[src/rtl/lfsr_scrambler_gen.sv]
// Additive (frame-synchronous) LFSR scrambler/descrambler with valid/ready flow control.
// One output register stage; the keystream for a whole beat is unrolled combinationally.
module lfsr_scrambler_gen #(
   parameter int                      P_DATA_WIDTH   = 32,
   parameter int                      P_CHAR_WIDTH   = P_DATA_WIDTH / 8,
   parameter int                      P_LFSR_WIDTH   = 16,
   parameter logic [P_LFSR_WIDTH-1:0] P_TAPS         = 16'h8805,
   parameter logic [P_LFSR_WIDTH-1:0] P_INIT_SEED    = 16'h768d,
   parameter int                      P_RESEED_BEATS = 0,
   parameter bit                      P_CHAR_MASK_EN = 1'b0
) (
   input  logic                    i_clk,
   input  logic                    i_rst,
   input  logic                    i_en,
   input  logic                    i_sof,
   input  logic [P_DATA_WIDTH-1:0] i_data,
   input  logic [P_CHAR_WIDTH-1:0] i_char,
   input  logic                    i_valid,
   output logic                    o_ready,
   output logic [P_DATA_WIDTH-1:0] o_data,
   output logic [P_CHAR_WIDTH-1:0] o_char,
   output logic                    o_sof,
   output logic                    o_reseed,
   output logic                    o_valid,
   input  logic                    i_ready
);

   localparam int LW    = P_LFSR_WIDTH;
   localparam int DW    = P_DATA_WIDTH;
   localparam int EW    = LW + DW;
   localparam int CNT_W = $clog2(P_RESEED_BEATS + 2);
   localparam logic [CNT_W-1:0] RESEED_CNT = CNT_W'(P_RESEED_BEATS);
   // With periodic reseed disabled the counter simply parks at zero.
   localparam logic [CNT_W-1:0] CNT_ONE    = (P_RESEED_BEATS != 0) ? CNT_W'(1) : '0;

   // s[0..LW-1] = seed, s[n] = XOR of s[n-k] for every tap k.
   function automatic logic [EW-1:0] lfsr_extend(input logic [LW-1:0] seed);
      logic [EW-1:0] s;
      s         = '0;
      s[LW-1:0] = seed;
      for (int n = LW; n < EW; n++) begin
         for (int k = 1; k <= LW; k++) begin
            if (P_TAPS[k-1]) s[n] = s[n] ^ s[n-k];
         end
      end
      return s;
   endfunction

   logic [LW-1:0]    seed_q, seed_d;
   logic [CNT_W-1:0] cnt_q, cnt_d;
   logic             init_pend_q, init_pend_d;
   logic [DW-1:0]    data_q, data_d;
   logic [P_CHAR_WIDTH-1:0] char_q, char_d;
   logic             sof_q, sof_d;
   logic             reseed_q, reseed_d;
   logic             valid_q, valid_d;

   logic             acc;
   logic             expired;
   logic             use_init;
   logic [LW-1:0]    eff_seed;
   logic [EW-1:0]    ext;
   logic [DW-1:0]    keystream;

   assign o_ready  = ~valid_q | i_ready;
   assign o_data   = data_q;
   assign o_char   = char_q;
   assign o_sof    = sof_q;
   assign o_reseed = reseed_q;
   assign o_valid  = valid_q;

   always_comb begin
      acc       = i_valid & o_ready;
      expired   = (P_RESEED_BEATS != 0) && (cnt_q == RESEED_CNT);
      // init_pend_q covers both "just out of reset" and "last beat was bypassed".
      use_init  = i_sof | expired | init_pend_q;
      eff_seed  = use_init ? P_INIT_SEED : seed_q;
      ext       = lfsr_extend(eff_seed);
      keystream = ext[DW-1:0];
      for (int j = 0; j < P_CHAR_WIDTH; j++) begin
         if (P_CHAR_MASK_EN && i_char[j]) keystream[8*j +: 8] = '0;
      end

      seed_d      = seed_q;
      cnt_d       = cnt_q;
      init_pend_d = init_pend_q;
      data_d      = data_q;
      char_d      = char_q;
      sof_d       = sof_q;
      reseed_d    = reseed_q;
      valid_d     = valid_q & ~i_ready;

      if (acc) begin
         valid_d = 1'b1;
         char_d  = i_char;
         sof_d   = i_sof;
         if (i_en) begin
            data_d      = i_data ^ keystream;
            seed_d      = ext[EW-1:DW];
            reseed_d    = use_init;
            init_pend_d = 1'b0;
            if (use_init) cnt_d = CNT_ONE;
            else if (cnt_q != RESEED_CNT) cnt_d = cnt_q + 1'b1;
         end else begin
            data_d      = i_data;
            seed_d      = P_INIT_SEED;
            cnt_d       = '0;
            reseed_d    = 1'b0;
            init_pend_d = 1'b1;
         end
      end
   end

   always_ff @(posedge i_clk or posedge i_rst) begin
      if (i_rst) begin
         seed_q      <= P_INIT_SEED;
         cnt_q       <= '0;
         init_pend_q <= 1'b1;
         data_q      <= '0;
         char_q      <= '0;
         sof_q       <= 1'b0;
         reseed_q    <= 1'b0;
         valid_q     <= 1'b0;
      end else begin
         seed_q      <= seed_d;
         cnt_q       <= cnt_d;
         init_pend_q <= init_pend_d;
         data_q      <= data_d;
         char_q      <= char_d;
         sof_q       <= sof_d;
         reseed_q    <= reseed_d;
         valid_q     <= valid_d;
      end
   end

endmodule

[config.mk]
export PLATFORM = ihp-sg13g2
export DESIGN_NAME = lfsr_scrambler_gen
export DESIGN_NICKNAME = d
export VERILOG_FILES = /design/src/rtl/lfsr_scrambler_gen.sv
export SDC_FILE = /design/constraint.sdc
export NUM_CORES = 1
export LEC_CHECK = 0
export ABC_AREA = 1
export BUFFER_PORTS_ARGS = -buffer_cell sg13g2_buf_2
export CAP_MARGIN = 25
export CELL_PAD_IN_SITES_DETAIL_PLACEMENT = 0
export CELL_PAD_IN_SITES_GLOBAL_PLACEMENT = 1
export CORE_MARGIN = 20
export CORE_UTILIZATION = 32
export DETAILED_ROUTE_END_ITERATION = 16
export PLACE_DENSITY = 0.64
export RECOVER_POWER = 50
export SYNTH_ARGS = -nofsm -noshare
export SYNTH_HDL_FRONTEND = slang
export SYNTH_SLANG_ARGS = --single-unit
[constraint.sdc]
create_clock -name i_clk -period 6.1 [get_ports i_clk]
set_input_delay 0.305 -clock i_clk [delete_from_list [all_inputs] [get_ports i_clk]]
set_output_delay 0.305 -clock i_clk [all_outputs]
set_load 0.1 [all_outputs]
# Word level (Yosys, flattened, before mapping)
# Cells that the tools add are included.
# op_classes
n_mux,6
n_bitwise,103
# op_table
operator,count
$xor A1 B1 Y1,96
$mux W16,2
$mux W32,1
$xor A32 B32 Y32,1
$mux W1,3
$and A1 B1 Y1,2
$not A1 Y1,2
$or A1 B1 Y1,2
# totals
out_inout_bits,40
reg_bits,56
elab_cells,116
in_bits,42

# Depth between registers and ports, before layout
# Gate-level depths: netlist of run 1.
# logic_depth
ltp_word,99
ltp_mapped,49

# Least setup slack after synthesis of run 1
# Ideal clock, no wire load.
# synth_path
kind,input to register
startpoint,input i_sof
endpoint,register seed_q[14]
path_slack_ns,2.489
required_time_ns,5.975
t_arrival_ns,3.486
cell_stages,40
setup_ns,0.125
path_buffers,0
path_cell_list,inv_2 nand3_1 nor2_1 nor2_2 nand2_1 nand2_1 nand2_2 nand2_2 nand2_2 nand2_2 nand2_2 nand2_2 nand2_2 nand2_2 xnor2_1 nand2_1 nand2_2 nand2_2 (+4 left out) nand2_2 nand2_2 nand3_1 nand3_1 nand2_2 nand2b_2 nand2_2 nand2_1 nand2_1 xnor2_1 xnor2_1 xnor2_1 xor2_1 nand3_1 nand2_1 nor2_2 nand3_1 nand3_1
# synth_between
elab_chain_len,96
# synth_rtl
item,line_no,text
start: declaration,15,"input logic i_sof,"
$or A1 B1 Y1 (*),76,use_init = i_sof | expired | init_pend_q;
$mux W16 (*),77,eff_seed = use_init ? P_INIT_SEED : seed_q;
$xor A1 B1 Y1 (92 in a row),43,if (P_TAPS[k-1]) s[n] = s[n] ^ s[n-k];
$xor A1 B1 Y1 (*),43,
$mux W16 (*),97,if (i_en) begin
end signal: assignment,116,seed_q <= P_INIT_SEED;
end signal: assignment,125,seed_q <= seed_d;
end: declaration,49,"logic [LW-1:0] seed_q, seed_d;"
# Mark *: on every way between the ends. The rest lies on a longest branch, timed or not.
# A chain may end at the register's enable or synchronous reset.

# Worst setup path in the final report of run 1
# layout_path
startpoint,register init_pend_q
endpoint,register seed_q[14]
# layout_between
elab_chain_len,96
# layout_rtl
item,line_no,text
start: declaration,51,"logic init_pend_q, init_pend_d;"
start signal: assignment,127,init_pend_q <= init_pend_d;
$or A1 B1 Y1 (*),76,
$mux W16 (*),77,
$xor A1 B1 Y1 (92 in a row),43,
$xor A1 B1 Y1 (*),43,
$mux W16 (*),97,
# Marked as above.

==> flow_summary_export.csv, run 1 <==
group,metric,value,unit
status,outcome,"completed",
clock_network,clockBufferDepth,2,
global_route,grt-ovfl-total,0,
yosys,synth.most_common_cell,"nand2_1",
global_route,grt_max_degree,9,
layout,diodes,0,
timing,relSlewSlack,0.8276,
clock_network,cts_tree,"done",
yosys,ys_ff_latch,56,
setup_path,r2r_slack,1390,ps
timing,setup_tns,0,ps
layout,nNetsFinal,739,
timing,setup_viol,0,
global_route,grtUsagemetal3,0.1055,
yosys,ys_warn_count,1,
setup_path,crit_top_cell,"nand2_2",
setup_path,worst_setup_path_end_kind,"register",
drt,drc,0,
floorplan,ios,82,
hold_path,min_from,"seed_q[9]",
place,numPortBuffers,81,
drt,ant_nets,0,
drt,finalWirelength,17700,µm
drt,drt_iter0_drc,158,
layout,multi_input_area,4576,µm²
yosys,synthTopCellsByArea,"dfrbpq_1, nand2_1, xnor2_1",
clock_network,post-cts-setup-buffer-count,0,
setup_path,slowest_stage,"xnor2_1",
floorplan,tap_cells,0,
drt,dr.pass1.iters,4,
floorplan,num_rows,40,
floorplan,initial_core_util,0.3296,
timing,timing.final.crit_share,0.7721,
timing,drv_slew,0,
layout,syn_to_final_growth,12.46,%
hold_path,hold_depth,2,
yosys,synth_ff_type,"dfrbpq_1",
yosys,yosys-top-cells-count,"nand2_1, nand3_1, nand2_2",
timing,fin_skew,3.950,ps
floorplan,die_w,195.1,µm
yosys,netlist_area,7702,µm²
setup_path,critPathMaxStageDelay,290,ps
clock_network,htreeDepth,3,
hold_path,hold-path-endpoint,"seed_q[9]",
clock_network,cts_buffers,9,
timing,rsz0062_at_grt,"false",
drt,num_vias,4008,
yosys,synthCells,591,
setup_path,reg2reg_depth,43,
clock_network,clk_latency,180,ps
place,dp_hpwl,14950,µm
global_route,grt_pass1_wl,28120,µm
global_route,grtUsagemetal2,0.1541,
global_route,grt_pass1_vias,4230,
global_route,grt_use_metal4,0.0009276,
setup_path,cp-start-kind,"register",
setup_path,critical_path_class,"register to register",
drt,wl_per_cell,25.47,µm
yosys,synth_top_cell_by_area,"dfrbpq_1",
floorplan,die_area,38080,µm²
layout,post-route-util,0.3707,
job,max-cap-violations,0,
setup_path,rr_startpoint,"init_pend_q",
floorplan,fp.dieH,195.1,µm
clock_network,root_buffer,"buf_8",
clock_network,clkTransAtPathRegs,30,ps
clock_network,postCtsResizedCells,0,
yosys,synth_top_area_share,0.3562,
timing,hold_viol_final,0,
floorplan,core_area,23370,µm²
yosys,ys_seq_area_frac,0.3562,
global_route,track_usage,0.06379,
yosys,synth.distinct_cells,20,
layout,regArea,2743,µm²
global_route,grt_antenna_before_repair,0,
timing,fanout_violations,0,
hold_path,hp-class,"register to register",
layout,fill_cells,1581,
setup_path,path_max_fanout,8,
setup_path,crit_required,6160,ps
clock_network,cts_hold_buf,0,
setup_path,worst_ep_arrival_time,4770,ps
timing,finalCriticalPeriod,4710,ps
global_route,grt_busiest_layer,"Metal2",
setup_path,r2r-end,"seed_q[14]",
layout,layout-drive-gt1-share,0.1712,
yosys,synth_area_per_cell,13.03,µm²
timing,fmax,212.3,MHz
place,place_congestion,0.5254,
timing,worst_slew_pin_slew,432.3,ps
yosys,syn-num-nets,633,
clock_network,clock-sinks,56,
drt,via_per_inst,5.767,
## critical path: cells and delay by family, from the launching register on
family        cells  cell delay (ps)
xor+xnor          5             1040
flops             1              230
simple gates     35             2920
buf+inv           3              400
## how the worst max path moves through the flow
stage / from / slack [ps] / cells past startpoint / endpoint
final: init_pend_q / 1390 / 43 / seed_q[14]
after CTS: init_pend_q / 1360 / 43 / seed_q[14]
after global placement: i_sof / 1240 / 43 / seed_q[14]
after global routing: init_pend_q / 820 / 43 / seed_q[14]
after floorplan: i_sof / 2490 / 40 / seed_q[14]
after detailed placement: i_sof / 1290 / 43 / seed_q[14]
## registers in the layout, indices dropped and copies added, names as in the netlist
register,flops
seed_q,16
init_pend_q,1
o_reseed,1
o_sof,1
o_char,4
o_valid,1
o_data,32
## cell usage in the layout (no fill, tap or decap)
cell      count
nand2_1     124
inv_1        46
xor2_1       22
dfrbpq_1     56
a22oi_1       4
nand3_1      73
nand2_2      61
nand2b_1      2
buf_8         9
o21ai_1      19
xnor2_1      58
nor2_1       60
nor2_2        3
buf_1        68
inv_2         2
a21o_1        2
nor3_1        1
mux2_1        4
buf_2        41
nand2b_2      3
a21oi_1      37
## final cells by class
cell class                      count  share of cell area
Clock buffer                        9             0.02451
Inverter                           48             0.03058
Multi-Input combinational cell    473              0.5283
Sequential cell                    56              0.3167
Timing Repair Buffer              109             0.09992
## per-stage QoR
step,instance area (µm²),hold slack (ps),cells,setup slack (ps)
after floorplan,7702,267.5,591,2489
after global placement,8522,280.0,686,1238
after detailed placement,8522,284.1,686,1289
after CTS,8735,284.2,695,1360
after global routing,8662,293.3,695,815.6
final,8662,289.7,695,1390
## cells by family (layout without fill, tap and decap cells)
| family | count (synthesis) | in the layout | share of synthesized area |
|---|---|---|---|
| AND/OR/NAND/NOR | 327 | 327 | 0.3590 |
| XOR/XNOR | 80 | 80 | 0.1508 |
| AO/OA/AOI/OAI | 62 | 62 | 0.07489 |
| buffers and inverters | 62 | 166 | 0.04971 |
| flip-flops | 56 | 56 | 0.3562 |
| multiplexers | 4 | 4 | 0.009423 |
## routing by layer
metal,wire (µm),vias to the layer above
Metal1,-,2136
Metal2,9312,1813
Metal3,8073,59
Metal4,316,0
Metal5,0,-
Power of run 1 is left out: the tool's default activity adds up to more than one toggle a clock period on the data nets, which glitch-free logic cannot reach.
==> run 2: changes to the inputs <==
clock period = 4.7 ns   (was 6.1 ns; I/O delays follow)
==> run 2 against run 1 <==
  * Final area rose by 2.2%
  * First-iteration DRC count fell by 24%
  * Register-to-register slack got worse by 960 ps
  * Sequential cell count did not move
  * Count of clock-buffer cells in the layout did not move
  * Global-route usage fell by 0.16 points
  * Cell count rose by 3.5%
  * Die area did not move
  * Clock skew barely moved
  * Highest routed layer unchanged
==> flow_summary_export.csv, run 2 (synthesis results as in run 1) <==
group,metric,value,unit
status,outcome,"completed",
place,place_congestion,0.5259,
floorplan,die_area,38080,µm²
timing,fin_skew,4.155,ps
drt,num_vias,4037,
clock_network,clkTransAtPathRegs,30,ps
global_route,track_usage,0.06222,
setup_path,crit_top_cell,"nand2_2",
floorplan,fp.dieH,195.1,µm
floorplan,ios,82,
setup_path,cp-start-kind,"register",
timing,timing.final.crit_share,0.9075,
timing,worst_slew_pin_slew,435.9,ps
layout,largest_register_ffs,32,
drt,dr.pass1.iters,4,
setup_path,r2r_slack,430,ps
setup_path,path_max_fanout,7,
timing,setup_tns,0,ps
floorplan,tap_cells,0,
clock_network,htreeDepth,3,
layout,nNetsFinal,763,
global_route,grt_pass1_wl,27240,µm
global_route,grt-ovfl-total,0,
place,dpl_cell_area,8566,µm²
drt,drt_iter0_drc,120,
clock_network,clk_latency,180,ps
timing,drv_slew,0,
drt,via_per_inst,5.615,
timing,setup_viol,0,
clock_network,clockBufferDepth,2,
timing,setup_ws,435.0,ps
setup_path,crit_required,4760,ps
hold_path,hold_depth,2,
layout,fin_area,8852,µm²
setup_path,critical_path_class,"register to register",
global_route,grt_max_degree,9,
hold_path,hold-path-endpoint,"o_valid",
clock_network,cts_buffers,9,
place,placed_cells,692,
place,numPortBuffers,81,
floorplan,die_w,195.1,µm
timing,relSlewSlack,0.8262,
job,max-cap-violations,0,
layout,diodes,0,
setup_path,rr_startpoint,"init_pend_q",
place,dp_slack,103.5,ps
drt,finalWirelength,17570,µm
layout,final_cells,719,
clock_network,root_buffer,"buf_8",
layout,layout_common_cells,"nand2_1, buf_1, nand3_1, nand2_2, nor2_1",
drt,wl_per_cell,24.43,µm
setup_path,reg2reg_depth,44,
timing,finalCriticalPeriod,4265,ps
drt,drc,0,
layout,layout_commonest_cell,"nand2_1",
clock_network,cts_tree,"done",
setup_path,critPathMaxStageDelay,230,ps
timing,fmax,234.5,MHz
timing,rsz0062_at_grt,"false",
hold_path,hp-class,"input pin to register",
layout,layout-drive-gt1-share,0.1739,
hold_path,min_from,"i_valid",
timing,fanout_violations,0,
floorplan,core_area,23370,µm²
drt,ant_nets,0,
clock_network,clock-sinks,56,
setup_path,r2r-end,"seed_q[14]",
clock_network,cts_hold_buf,0,
floorplan,initial_core_util,0.3296,
global_route,grt_antenna_before_repair,0,
floorplan,num_rows,40,
setup_path,crit_buf_inv,4,
global_route,grt_pass1_vias,4188,
setup_path,cp_top_family,"simple AND/OR/NAND/NOR gates",
place,dp_hpwl,14830,µm
layout,syn_to_final_growth,14.94,%
setup_path,worst_setup_path_end_kind,"register",
setup_path,slowest_stage,"dfrbpq_1",
setup_path,worst_ep_arrival_time,4330,ps
timing,hold_viol_final,0,
-- run 2: cell types whose count changed in the layout (fill, tap and decap cells not counted) --
cell / before / now
buf_1: 68 / 89
buf_2: 41 / 44
nand2_1: 124 / 121
nand2_2: 61 / 64
-- run 2: repair_timing --
action                     CTS  global route
resized for setup            0             4
setup buffers                0            18
setup endpoints to repair    0             6
-- run 2: worst max path at each step --
| stage | slack, ps | depth (start not counted) | endpoint | start |
|---|---|---|---|---|
| floorplan | 1160 | 40 | seed_q[14] | i_sof |
| CTS | 110 | 43 | seed_q[14] | init_pend_q |
| finish | 430 | 44 | seed_q[14] | init_pend_q |
| global placement | 100 | 42 | seed_q[14] | i_sof |
| global route | 4 | 44 | seed_q[14] | init_pend_q |
| detailed placement | 100 | 42 | seed_q[14] | i_sof |
-- run 2: through the flow --
stage | util | hold slack (ps)
global route | 0.3788 | 203.4
finish | 0.3788 | 223.9
floorplan | - | 267.5
detailed placement | 0.3665 | 284.6
global placement | 0.3665 | 277.7
CTS | 0.3756 | 208.7
-- run 2: area by class of cell --
type,count,area (µm²)
Timing Repair Buffer,133,1045
Multi-Input combinational cell,473,4587
Inverter,48,264.9
Clock buffer,9,212.3
Fill cell,1594,14520
Sequential cell,56,2743
-- run 2: metal layers --
metal,vias up,track usage,wire length (µm)
Metal5,-,0,0
Metal3,49,0.1018,7850
Metal2,1806,0.1527,9465
Metal1,2182,-,-
Metal4,0,0,250
-- run 2: worst reg2reg max path: cells and delay by family, from the launching register on --
family | cells | stage delay (ps)
flops | 1 | 230
xor+xnor | 5 | 720
buf+inv | 4 | 370
simple gates | 35 | 2840
Power of run 2 is left out for the same reason.
